**config.mk**
```make
export PLATFORM = asap7
export DESIGN_NAME = qbert_move_ctrl
export DESIGN_NICKNAME = d
export VERILOG_FILES = /design/src/rtl/qbert_pkg.sv /design/src/rtl/qbert_frame_timer.sv /design/src/rtl/qbert_move_ctrl.sv
export SDC_FILE = /design/constraint.sdc
export NUM_CORES = 1
export LEC_CHECK = 0
export ABC_AREA = 1
export BUFFER_PORTS_ARGS = -buffer_cell BUFx2_ASAP7_75t_R
export CAP_MARGIN = 30
export CORE_ASPECT_RATIO = 1.5
export CORE_MARGIN = 1
export CORE_UTILIZATION = 30
export CORNER = TC
export DETAILED_ROUTE_END_ITERATION = 6
export PLACE_DENSITY = 0.53
export SETUP_SLACK_MARGIN = 2.0
export SYNTH_ARGS = -nofsm -noshare
export SYNTH_HDL_FRONTEND = slang
export SYNTH_SLANG_ARGS = --single-unit
```
**constraint.sdc**
```tcl
# times in ps, capacitances in fF
create_clock -name clk -period 820 [get_ports clk]
set_clock_uncertainty 10 [all_clocks]
set_input_delay 41 -clock clk [delete_from_list [all_inputs] [get_ports clk]]
set_output_delay 41 -clock clk [all_outputs]
set_load 2 [all_outputs]
```
**src/rtl/qbert_pkg.sv**
```systemverilog
// Shared types, pyramid geometry and move table for the Qbert hop sequencer.
package qbert_pkg;

  typedef enum logic [2:0] {S_IDLE, S_HOP, S_FALL, S_DONE, S_OVER} state_t;

  typedef enum logic [1:0] {
    DIR_DL = 2'd0,
    DIR_DR = 2'd1,
    DIR_UL = 2'd2,
    DIR_UR = 2'd3
  } dir_t;

  typedef logic [2:0] cube_t;

  localparam cube_t CUBE_OFF  = 3'd7;
  localparam int    NUM_CUBES = 6;

  localparam int XLENGTH        = 55;
  localparam int XDIAG_DEMI     = 30;
  localparam int YDIAG_DEMI     = 50;
  localparam int RANK1_X_OFFSET = 600;
  localparam int RANK1_Y_OFFSET = 90;

  // Renderer places each rank one cube-width plus half-diagonal left, with a one-pixel seam.
  localparam logic [10:0] RANK1_X = 11'(RANK1_X_OFFSET);
  localparam logic [10:0] RANK2_X = 11'(RANK1_X_OFFSET - XLENGTH - XDIAG_DEMI - 1);
  localparam logic [10:0] RANK3_X = 11'(RANK1_X_OFFSET - 2 * (XLENGTH + XDIAG_DEMI) - 1);

  localparam logic [9:0] Y_C0 = 10'(RANK1_Y_OFFSET + 2 * YDIAG_DEMI);
  localparam logic [9:0] Y_C1 = 10'(RANK1_Y_OFFSET + YDIAG_DEMI);
  localparam logic [9:0] Y_C2 = 10'(RANK1_Y_OFFSET + 3 * YDIAG_DEMI + 1);
  localparam logic [9:0] Y_C3 = 10'(RANK1_Y_OFFSET);
  localparam logic [9:0] Y_C4 = 10'(RANK1_Y_OFFSET + 2 * YDIAG_DEMI + 1);
  localparam logic [9:0] Y_C5 = 10'(RANK1_Y_OFFSET + 4 * YDIAG_DEMI + 1);

  // Packed with cube 5 leftmost so CUBE_X[c] selects cube c.
  localparam logic [NUM_CUBES-1:0][10:0] CUBE_X =
    {RANK1_X, RANK1_X, RANK1_X, RANK2_X, RANK2_X, RANK3_X};
  localparam logic [NUM_CUBES-1:0][9:0] CUBE_Y =
    {Y_C5, Y_C4, Y_C3, Y_C2, Y_C1, Y_C0};

  // Each entry is {ur, ul, dr, dl}, so NEXT_MAP[c][d] is the destination for direction d.
  localparam logic [NUM_CUBES-1:0][3:0][2:0] NEXT_MAP = {
    {CUBE_OFF, 3'd2,     CUBE_OFF, CUBE_OFF},
    {3'd2,     3'd1,     CUBE_OFF, CUBE_OFF},
    {3'd1,     CUBE_OFF, CUBE_OFF, CUBE_OFF},
    {CUBE_OFF, 3'd0,     3'd5,     3'd4},
    {3'd0,     CUBE_OFF, 3'd4,     3'd3},
    {CUBE_OFF, CUBE_OFF, 3'd2,     3'd1}
  };

  function automatic cube_t next_cube(cube_t c, dir_t d);
    if (c > 3'd5) return CUBE_OFF;
    return NEXT_MAP[c][d];
  endfunction

endpackage

```
**src/rtl/qbert_frame_timer.sv**
```systemverilog
// Counts frame ticks up to a target and pulses done on the tick that reaches it.
module qbert_frame_timer #(
  parameter int WIDTH = 5
) (
  input  logic             clk,
  input  logic             reset,
  input  logic             clear,
  input  logic             enable,
  input  logic             tick,
  input  logic [WIDTH-1:0] target,
  output logic             done
);

  logic [WIDTH-1:0] count;

  // Combinational so the owner can land on the same edge that samples the final tick.
  assign done = enable && !clear && tick && (count == target - WIDTH'(1));

  // NOTE: sequential state uses non-blocking assignments so every flop samples pre-edge values.
  always_ff @(posedge clk or posedge reset) begin
    if (reset)              count <= '0;
    else if (clear)         count <= '0;
    else if (enable && tick) count <= done ? '0 : count + WIDTH'(1);
  end

endmodule

```
**src/rtl/qbert_move_ctrl.sv**
```systemverilog
// Hop/fall sequencer for Qbert on the 6-cube pyramid: move handshake, sprite offsets, visit mask, lives.
module qbert_move_ctrl
  import qbert_pkg::*;
#(
  parameter int HOP_FRAMES  = 8,
  parameter int FALL_FRAMES = 30,
  parameter int LIVES       = 3
) (
  input  logic        clk,
  input  logic        reset,
  input  logic        frame_tick,
  input  logic        restart,
  input  logic        move_valid,
  input  logic [1:0]  move_dir,
  output logic        move_ready,
  output logic [10:0] qbert_x_offset,
  output logic [9:0]  qbert_y_offset,
  output logic        hopping,
  output logic        falling,
  output logic [5:0]  cube_visited,
  output logic [1:0]  lives,
  output logic        level_done,
  output logic        game_over
);

  localparam int MAX_FRAMES = (HOP_FRAMES > FALL_FRAMES) ? HOP_FRAMES : FALL_FRAMES;
  localparam int CNT_W      = $clog2(MAX_FRAMES + 1);

  state_t      state, state_d;
  cube_t       pos, pos_d, dst, dst_d, nxt;
  logic [5:0]  vis, vis_d;
  logic [1:0]  lives_q, lives_d;
  logic [10:0] x_q, x_d;
  logic [9:0]  y_q, y_d;
  logic        timer_done;

  assign nxt = next_cube(pos, dir_t'(move_dir));

  qbert_frame_timer #(.WIDTH(CNT_W)) u_timer (
    .clk    (clk),
    .reset  (reset),
    .clear  (restart || state == S_IDLE),
    .enable (state == S_HOP || state == S_FALL),
    .tick   (frame_tick),
    .target ((state == S_HOP) ? CNT_W'(HOP_FRAMES) : CNT_W'(FALL_FRAMES)),
    .done   (timer_done)
  );

  always_ff @(posedge clk or posedge reset) begin
    if (reset) begin
      state   <= S_IDLE;
      pos     <= 3'd0;
      dst     <= 3'd0;
      vis     <= 6'b000001;
      lives_q <= 2'(LIVES);
      x_q     <= CUBE_X[0];
      y_q     <= CUBE_Y[0];
    end else begin
      state   <= state_d;
      pos     <= pos_d;
      dst     <= dst_d;
      vis     <= vis_d;
      lives_q <= lives_d;
      x_q     <= x_d;
      y_q     <= y_d;
    end
  end

  // NOTE: every signal gets a default first so no path through this block infers a latch.
  always_comb begin
    state_d = state;
    pos_d   = pos;
    dst_d   = dst;
    vis_d   = vis;
    lives_d = lives_q;
    x_d     = x_q;
    y_d     = y_q;

    unique case (state)
      S_IDLE: begin
        if (move_valid) begin
          dst_d   = nxt;
          state_d = (nxt != CUBE_OFF) ? S_HOP : S_FALL;
        end
      end
      S_HOP: begin
        if (timer_done) begin
          pos_d   = dst;
          vis_d   = vis | (6'b000001 << dst);
          x_d     = CUBE_X[dst];
          y_d     = CUBE_Y[dst];
          state_d = (&vis_d) ? S_DONE : S_IDLE;
        end
      end
      S_FALL: begin
        if (timer_done) begin
          lives_d = (lives_q != 2'd0) ? lives_q - 2'd1 : 2'd0;
          if (lives_q <= 2'd1) begin
            state_d = S_OVER;
          end else begin
            pos_d   = 3'd0;
            x_d     = CUBE_X[0];
            y_d     = CUBE_Y[0];
            state_d = S_IDLE;
          end
        end
      end
      default: ;
    endcase

    // Soft restart overrides any landing, fall or accept on the same edge.
    if (restart) begin
      state_d = S_IDLE;
      pos_d   = 3'd0;
      dst_d   = 3'd0;
      vis_d   = 6'b000001;
      lives_d = 2'(LIVES);
      x_d     = CUBE_X[0];
      y_d     = CUBE_Y[0];
    end
  end

  assign move_ready     = (state == S_IDLE);
  assign hopping        = (state == S_HOP);
  assign falling        = (state == S_FALL);
  assign level_done     = (state == S_DONE);
  assign game_over      = (state == S_OVER);
  assign qbert_x_offset = x_q;
  assign qbert_y_offset = y_q;
  assign cube_visited   = vis;
  assign lives          = lives_q;

endmodule

```
== Yosys cells after proc, flatten, opt, wreduce, memory -nomap -nowiden ==
Memory sizes are Yosys's and may differ from the RTL's.
Cells that the tools add are included.
Storage, ports and cells
  input port bits: 7
  bits in registers: 43
  memories: 3
  ROM bits: 264
Cells by class
  $add $sub $neg: 3
  equal/unequal tests: 10
  order comparisons: 5
  bitwise operators: 1
  reductions and logical operators: 23
  mux-type cells: 45
  shifts and indexed selects: 1
Memory list
  (no name shown): words 8, width 12, rd ports 1, clocked after Yosys merged registers in 0, wr ports 0, RTL line qbert_pkg.sv:54  | return NEXT_MAP[c][d];
  (no name shown): words 8, width 11, rd ports 1, clocked after Yosys merged registers in 0, wr ports 0, RTL line qbert_move_ctrl.sv:90  | x_d = CUBE_X[dst];
  (no name shown): words 8, width 10, rd ports 1, clocked after Yosys merged registers in 0, wr ports 0, RTL line qbert_move_ctrl.sv:91  | y_d = CUBE_Y[dst];
Operator list (count)
  11-bit two-way mux: 5
  10-bit two-way mux: 5
  3-bit two-way mux: 15
  11-bit case mux with 2 select lines: 1
  5-bit two-way mux: 4
  10-bit case mux with 2 select lines: 1
  6-bit two-way mux: 3
  2-bit nonzero test: 7
  12-bit two-way mux: 1
  2-bit two-way mux: 6
  3-bit inequality test (second input constant): 3
  3-bit case mux with 3 select lines: 1
  3-bit by 4-bit < comparator with 1-bit output (second input constant): 2
  4-bit AND reduction: 2
  3-bit binary-select mux with 2-bit select: 1
  3-bit by 2-bit equality test with 1-bit output (second input constant): 2
  3-bit by 2-bit inequality test with 1-bit output (second input constant): 2
  6-bit OR: 1
  3-bit case mux with 2 select lines: 1
  2-bit AND reduction: 3
  6-bit AND reduction: 1
  1-bit by 3-bit left shift with 6-bit output (first input constant): 1
  5-bit by 1-bit adder with 5-bit output (second input constant): 1
  5-bit equality test: 1
  other kinds (14): 18

== Logic depth before layout (Yosys ltp) ==
Gate-level depths: netlist of run 1.
  depth after elaboration: 10
  depth in mapped cells: 10

== Hierarchy ==
A second synthesis of run 1 with hierarchy kept.
Second synthesis, totals
  cells, all modules: 283
  area total of the unflattened synthesis: 35.342 sq um
Modules (own cells, without submodules)
  qbert_move_ctrl: sequential area each 11.372 sq um, cells each 219, times used 1, area an instance 27.600 sq um
  qbert_frame_timer: sequential area each 1.895 sq um, cells each 64, times used 1, area an instance 7.742 sq um

== Least setup slack after synthesis of run 1 ==
OpenSTA, ideal clock, no wires.
  path kind: reg-to-reg
  start point: reg state[0]
  end point: reg y_q[1], in the netlist qbert_y_offset[1]
  buffers on the path: 2
  stages on the path, launching flop included: 10
  data required time: 783.3 ps
  setup time: 26.7 ps
  path slack: 524.9 ps
  data arrival time: 258.3 ps
  period minus slack after synthesis: 295.1 ps
  path through: DFFASRHQNx1 -> AND3x1 -> BUFx6f -> NOR2x2 -> NAND2x2 -> OAI21x1 -> NAND2x2 -> BUFx6f -> NAND2x1 -> OAI21x1
Between the ends
  longest elaborated chain between the ends: 8
  elaborated cells between the ends (all ways): 19
  those cells by class: add/sub (1); eq/ne (6); mux (3); reduce/logical (9)
RTL lines
  from (decl): RTL line qbert_move_ctrl.sv:29  | state_t state, state_d;
  from (signal assigned): RTL line qbert_move_ctrl.sv:59  | state <= state_d;
  3-bit zero test *
  named net move_ready: RTL line qbert_move_ctrl.sv:15  | output logic move_ready,
  1-bit logical OR *: RTL line qbert_move_ctrl.sv:42  | .clear (restart || state == S_IDLE),
  1-bit zero test *: RTL line qbert_frame_timer.sv:17  | assign done = enable && !clear && tick && (count == target - WIDTH'(1));
  1-bit logical AND * (3 in a row): RTL line qbert_frame_timer.sv:17
  3-bit by 2-bit inequality test with 1-bit output (no source line)
  4-bit AND reduction (no source line) *
  to (signal assigned): RTL line qbert_move_ctrl.sv:57  | y_q <= CUBE_Y[0];
  to (signal assigned): RTL line qbert_move_ctrl.sv:65  | y_q <= y_d;
  to (decl): RTL line qbert_move_ctrl.sv:34  | logic [9:0] y_q, y_d;
The timed path passes the listed nets; every way through them passes the cells marked *.
A chain may end at the register's enable or synchronous reset.

== Worst setup path after layout of run 1 ==
  start point: reg state[0]
  end point: reg y_q[6], in the netlist qbert_y_offset[6]
Between the ends
  longest elaborated chain between the ends: 8
  elaborated cells between the ends (all ways): 19
  those cells by class: add/sub (1); eq/ne (6); mux (3); reduce/logical (9)
RTL lines
  branches (longest 8 deep; another with 5-bit by 1-bit subtractor with 5-bit output)
Several ways; the timed one is not identified.

==> flow_metrics.env, run 1 <==
export IMPL_status="finished clean"
export IMPL_worstPathMaxFanout=32
export IMPL_ctsHoldBuffers=0
export IMPL_wl_m4_um=36
export IMPL_postSynthCellCount=273
export IMPL_maxSlewViolCount=0
export IMPL_power_density_nw_per_um2=4830
export IMPL_crit_arrival_ps=411
export IMPL_worstSkewPairLatency_ps=56
export IMPL_ys_ff_latch=35
export IMPL_synthToLayoutAreaGrowth_pct=18.2
export IMPL_vias=2272
export IMPL_cts_resized=0
export IMPL_wirelength_um=636
export IMPL_ir_drop_v=0.00111
export IMPL_syn_area_um2=35.3
export IMPL_m3_wirelength_um=338
export IMPL_dr_pass1_iters=2
export IMPL_grt_max_degree=36
export IMPL_crit_buf_inv=0
export IMPL_crit_type="reg2reg"
export IMPL_fp_dieArea_um2=166
export IMPL_synth_top_area_frac=0.376
export IMPL_drc=0
export IMPL_nNetsFinal=342
export IMPL_cts_tree="built"
export IMPL_period_needed_ps=371
export IMPL_synth_top_area_cell="DFFASRHQNx1"
export IMPL_worstPathRequired_ps=860
export IMPL_cts_num_sinks=35
export IMPL_rsz0062_at_grt="false"
export IMPL_io_pins=41
export IMPL_synth_avg_cell_area_um2=0.129
export IMPL_clockBufferDepth=2
export IMPL_m2Wirelength_um=226
export IMPL_layout_drive_gt1_share=0.247
export IMPL_fin_tns_setup_ps=0
export IMPL_critPathSlowestCell="NAND2x2"
export IMPL_num_antenna_cells=0
export IMPL_finalHoldViolations=0
export IMPL_grt_overflow_total=0
export IMPL_grt_pass1_vias=2197
export IMPL_synth_area_top_cells="DFFASRHQNx1 38%, OAI21x1 9.3%, NAND2x1 9.2%"
export IMPL_die_x_um=10.9
export IMPL_grt_use_total=0.0494
export IMPL_grt_pass1_wl_um=1050
export IMPL_die_h_um=15.3
export IMPL_cts_root_buffer="BUFx4"
export IMPL_setup_viol=0
export IMPL_clk_pin_slew_ps=23
export IMPL_ys_warn_count=1
export IMPL_utilization=0.365
export IMPL_netlist_cell_type_count=27
export IMPL_slowest_delay_ps=88
export IMPL_fillerInstances=610
export IMPL_drtIter0Drc=45
export IMPL_cp_end_kind="flop"
export IMPL_tightest_slew_ps=188
export IMPL_critPathLaunchType="flop"
export IMPL_viasPerCell=5.26
export IMPL_cts_buffers=5
export IMPL_finalCritPeriodShare=0.452
export IMPL_initial_core_util=0.309
export IMPL_timing_slew_headroom=0.413
export IMPL_fmaxAchievable_mhz=2700
export IMPL_io_buffers=38
export IMPL_drtAntennaViolNets=0
export IMPL_gp_congestion=0.499
export IMPL_htree_levels=2
export IMPL_dp_hpwl_um=503
export IMPL_crit_family="simple AND/OR/NAND/NOR gates"
export IMPL_drv_cap=0
export IMPL_seq_area_frac_synth=0.376
export IMPL_core_um2=114
export IMPL_cts_setup_buffers=0
export IMPL_p_leak_nw=26.4
export IMPL_worstPathCellList="AND3x1, NOR2x2, NAND2x2, OAI21x1, NAND2x2, AND2x2, NOR2x2"
export IMPL_hold_path_class="in2reg"
export IMPL_rows=48
export IMPL_wl_per_cell_um=1.47
-- where the power goes --
group / switching [mW] / leakage (nW) / internal [mW]
clock: 0.0184 / 1.07 / 0.0179
combinational: 0.0646 / 19.6 / 0.0374
sequential: 0.0113 / 5.69 / 0.0517
total: 0.0943 / 26.4 / 0.107
-- cell type report --
cell class	count	area, um2	share of cell area
Inverter	50	2.25	0.0539
Sequential cell	35	13.3	0.319
Tap cell	96	2.80	0.0672
Clock inverter	1	0.0875	0.00210
Multi-Input combinational cell	167	18.0	0.432
Clock buffer	7	0.787	0.0189
Timing Repair Buffer	39	2.86	0.0686
Tie cell	37	1.62	0.0389
-- cells by family (layout without fill, tap and decap cells) --
family,after synthesis,after routing,synth area share
flip-flops,35,35,0.376
buffers and inverters,69,97,0.111
AO/OA/AOI/OAI,69,69,0.226
XOR/XNOR,3,3,0.0136
AND/OR/NAND/NOR,95,95,0.271
other,2,37,0.00248
-- layout by cell type (no fill, tap or decap), drive strengths merged --
cell	netlist	final
INV	50	51
BUF	19	46
NAND2	40	40
DFFASRHQN	35	35
TIEHI	1	35
OAI21	28	28
NOR2	27	27
AOI21	15	15
OA21	10	10
AND2	9	9
AO21	9	9
AND3	7	7
NAND3	5	5
OR3	4	4
AOI211	4	4
OAI22	3	3
NOR3	3	3
XNOR2	2	2
TIELO	1	2
XOR2	1	1
-- cells in the mapped netlist, drive strengths merged --
| library cell | number |
|---|---|
| AND2 | 9 |
| AND3 | 7 |
| AO21 | 9 |
| AOI21 | 15 |
| AOI211 | 4 |
| BUF | 19 |
| DFFASRHQN | 35 |
| INV | 50 |
| NAND2 | 40 |
| NAND3 | 5 |
| NOR2 | 27 |
| NOR3 | 3 |
| OA21 | 10 |
| OAI21 | 28 |
| OAI22 | 3 |
| OR3 | 4 |
| TIEHI | 1 |
| TIELO | 1 |
| XNOR2 | 2 |
| XOR2 | 1 |
-- state kept, by name, summed over array words and instances, names as in the netlist --
register and cells:
qbert_y_offset 9, pos 3, cube_visited 6, dst 3, qbert_x_offset 4, state 3
u_timer.count 5, lives 2
-- metal layers --
layer  GRT usage  up-vias  part of all wire
M7             0        -                 0
M5        0.0226        0             0.053
M4        0.0165       32             0.057
M2        0.0957     1227              0.36
M1             -      928                 -
M6             0        0                 0
M3         0.106       85              0.53
-- through the flow --
| stage | worst slack (ps) | total power, mW | hold WS, ps | std cells | instance area (um2) |
|---|---|---|---|---|---|
| 2_1_floorplan | 525 | 0.154 | 52.2 | 308 | 36.8 |
| 3_3_place_gp | 456 | 0.167 | 61.0 | 424 | 40.8 |
| 3_5_place_dp | 453 | 0.167 | 60.9 | 424 | 40.8 |
| 4_1_cts | 448 | 0.203 | 6.23 | 432 | 41.7 |
| 5_1_grt | 430 | 0.210 | 7.01 | 432 | 41.7 |
| 6_report | 449 | 0.201 | 7.76 | 432 | 41.7 |
-- final timing paths --
kind,slack [ps],cells after the start,end,start
setup / recovery,449,7,qbert_y_offset[6],state[0]
hold / removal,8,2,cube_visited[3],restart
max in group asynchronous,724,3,qbert_y_offset[5],reset
hold reg to reg,60,1,cube_visited[3],cube_visited[3]
setup reg to reg,449,7,qbert_y_offset[6],state[0]
min in group asynchronous,12,3,cube_visited[4],reset
No activity file was read; power rests on OpenSTA's default activity.
==> inputs of run 2 (changes only) <==
--- a/config.mk
+++ b/config.mk
@@ -5,7 +5,7 @@
 export SDC_FILE = /design/constraint.sdc
 export NUM_CORES = 1
 export LEC_CHECK = 0
-export ABC_AREA = 1
+export ABC_AREA = 0
 export BUFFER_PORTS_ARGS = -buffer_cell BUFx2_ASAP7_75t_R
 export CAP_MARGIN = 30
 export CORE_ASPECT_RATIO = 1.5
@@ -13,7 +13,7 @@
 export CORE_UTILIZATION = 30
 export CORNER = TC
 export DETAILED_ROUTE_END_ITERATION = 6
-export PLACE_DENSITY = 0.53
+export PLACE_DENSITY = 0.54
 export SETUP_SLACK_MARGIN = 2.0
 export SYNTH_ARGS = -nofsm -noshare
 export SYNTH_HDL_FRONTEND = slang
==> constraint.sdc (replaced) <==
# times in ps, capacitances in fF
create_clock -name clk -period 350 [get_ports clk]
set_clock_uncertainty 10 [all_clocks]
set_input_delay 17.5 -clock clk [delete_from_list [all_inputs] [get_ports clk]]
set_output_delay 17.5 -clock clk [all_outputs]
set_load 2 [all_outputs]
==> run 2 against run 1 <==
Synthesized cell count decreased by 15%. Worst hold slack got worse by 5.6 ps. Sequential cell count is the same. Cell count is 8.1% lower. Wire length increased by 0.63%. Core utilization up 1.9 points. Critical path type unchanged.
==> flow_metrics.env, run 2 <==
export IMPL_critPathLaunchType="flop"
export IMPL_finalCritPeriodShare=0.940
export IMPL_io_buffers=38
export IMPL_power_uw=251
export IMPL_vias=2266
export IMPL_viasPerCell=5.71
export IMPL_worstPathMaxFanout=15
export IMPL_fp_dieArea_um2=149
export IMPL_cts_tree="built"
export IMPL_finalHoldViolations=0
export IMPL_cts_setup_buffers=0
export IMPL_netlist_cell_type_count=37
export IMPL_cp_end_kind="flop"
export IMPL_synth_common_cells="38 x INVx1, 35 x DFFASRHQNx1, 20 x BUFx2"
export IMPL_fmaxAchievable_mhz=3040
export IMPL_ir_drop_v=0.00179
export IMPL_hold_path_class="in2async"
export IMPL_timing_slew_headroom=0.481
export IMPL_fillerInstances=543
export IMPL_seq_area_frac_synth=0.427
export IMPL_ys_warn_count=1
export IMPL_layout_drive_gt1_share=0.336
export IMPL_clockBufferDepth=2
export IMPL_tightest_slew_ps=166
export IMPL_dr_pass1_iters=2
export IMPL_grt_pass1_wl_um=1060
export IMPL_cts_buffers=5
export IMPL_setup_viol=0
export IMPL_multi_input_area_um2=13.9
export IMPL_synth_most_common_cell="INVx1"
export IMPL_m3_wirelength_um=336
export IMPL_grt_max_degree=19
export IMPL_ys_async_sr_fraction=1.00
export IMPL_htree_levels=2
export IMPL_synth_top_area_frac=0.427
export IMPL_syn_area_um2=31.1
export IMPL_worstSkewPairLatency_ps=55
export IMPL_core_um2=100
export IMPL_cts_resized=0
export IMPL_rows=45
export IMPL_ys_flop_type="DFFASRHQNx1"
export IMPL_grt_use_total=0.0555
export IMPL_m2Wirelength_um=246
export IMPL_power_density_nw_per_um2=6500
export IMPL_drtAntennaViolNets=0
export IMPL_ys_ff_latch=35
export IMPL_layout_commonest_cell="BUFx2"
export IMPL_crit_type="reg2reg"
export IMPL_rsz0062_at_grt="false"
export IMPL_p_leak_nw=28.9
export IMPL_synth_area_top_cells="DFFASRHQNx1 43%, OAI21x1 5.6%, INVx1 5.3%"
export IMPL_io_pins=41
export IMPL_grt_overflow_total=0
export IMPL_drv_cap=0
export IMPL_gp_congestion=0.534
export IMPL_dp_hpwl_um=501
export IMPL_maxSlewViolCount=0
export IMPL_worstPathRequired_ps=377
export IMPL_regArea_um2=13.3
export IMPL_grt_pass1_vias=2129
export IMPL_synth_top_area_cell="DFFASRHQNx1"
export IMPL_initial_core_util=0.310
export IMPL_wl_m4_um=30
export IMPL_cts_num_sinks=35
export IMPL_die_x_um=10.3
export IMPL_reg2reg_slack_ps=21
export IMPL_cts_root_buffer="BUFx4"
export IMPL_wl_per_cell_um=1.61
export IMPL_largest_reg_flops=9
export IMPL_worst_hold_slack_ps=2.21
export IMPL_die_h_um=14.5
export IMPL_mostFrequentLayoutCells="43 x BUFx2, 38 x INVx1, 35 x DFFASRHQNx1, 35 x TIEHIx1"
export IMPL_drtIter0Drc=47
export IMPL_drc=0
export IMPL_status="finished clean"
export IMPL_crit_arrival_ps=356
export IMPL_postSynthCellCount=231
export IMPL_period_needed_ps=329
export IMPL_fin_tns_setup_ps=0
export IMPL_synth_avg_cell_area_um2=0.135
export IMPL_nNetsFinal=314
export IMPL_clk_pin_slew_ps=21
export IMPL_synthToLayoutAreaGrowth_pct=24.0
export IMPL_wirelength_um=640
export IMPL_num_antenna_cells=0
-- run 2: where the power goes --
part | total, mW | switching, mW | leakage [nW] | internal [mW]
Combinational | 0.0762 | 0.0457 | 22.1 | 0.0305
Sequential | 0.0891 | 0.00439 | 5.71 | 0.0847
Clock | 0.0853 | 0.0381 | 1.14 | 0.0473
Total | 0.251 | 0.0882 | 28.9 | 0.162
-- run 2: worst paths after layout --
kind,startpoint,endpoint,cells after the start
max in group asynchronous,reset,state[2],4
setup reg to reg,state[1],qbert_y_offset[6],6
setup / recovery,state[1],qbert_y_offset[6],6
min in group clk,frame_tick,u_timer.count[0],5
hold / removal,reset,qbert_x_offset[1],3
hold reg to reg,qbert_x_offset[6],qbert_x_offset[6],1
-- run 2: critical path, cell delays in order (launching register included) --
cell	delay, ps
DFFASRHQNx1	71
INVx2	14
OR3x2	45
OR4x1	46
AO21x1	58
OR4x1	53
OAI21x1	10
-- run 2: cells by family after synthesis --
kind of cell | after synthesis | synth area share
xor gates and xnor gates | 5 | 0.0258
adders and majority gates | 2 | 0.00844
DFF | 35 | 0.427
other | 2 | 0.00281
AOI/OAI and AO/OA | 58 | 0.214
and+or+nand+nor | 65 | 0.199
buffers and inverters | 64 | 0.123
-- run 2: final cells by class --
class,instances,area share
tie,37,0.0420
clock buffer,7,0.0231
tap,90,0.0681
timing repair buffer,58,0.115
sequential,35,0.344
multi-input combinational,130,0.361
inverter,40,0.0465
-- run 2: what timing repair did --
action,4_1_cts,5_1_grt
setup endpoints to repair,0,0
hold buffers,5,0
endpoints found under the hold margin,11,0
-- run 2: per-stage QoR --
step / instance area (um2) / utilization / std cells / worst slack (ps)
2_1_floorplan: 32.6 / - / 266 / 18.0
3_3_place_gp: 37.3 / 0.372 / 385 / 21.5
3_5_place_dp: 37.3 / 0.372 / 385 / 18.1
4_1_cts: 38.5 / 0.384 / 397 / 21.8
5_1_grt: 38.5 / 0.384 / 397 / 13.6
6_report: 38.5 / 0.384 / 397 / 20.9
-- run 2: metal layers --
metal  global-route usage  share of wire
M6                      0              0
M2                  0.116           0.38
M5                 0.0243          0.041
M4                 0.0141          0.047
M3                  0.115           0.53
M7                      0              0
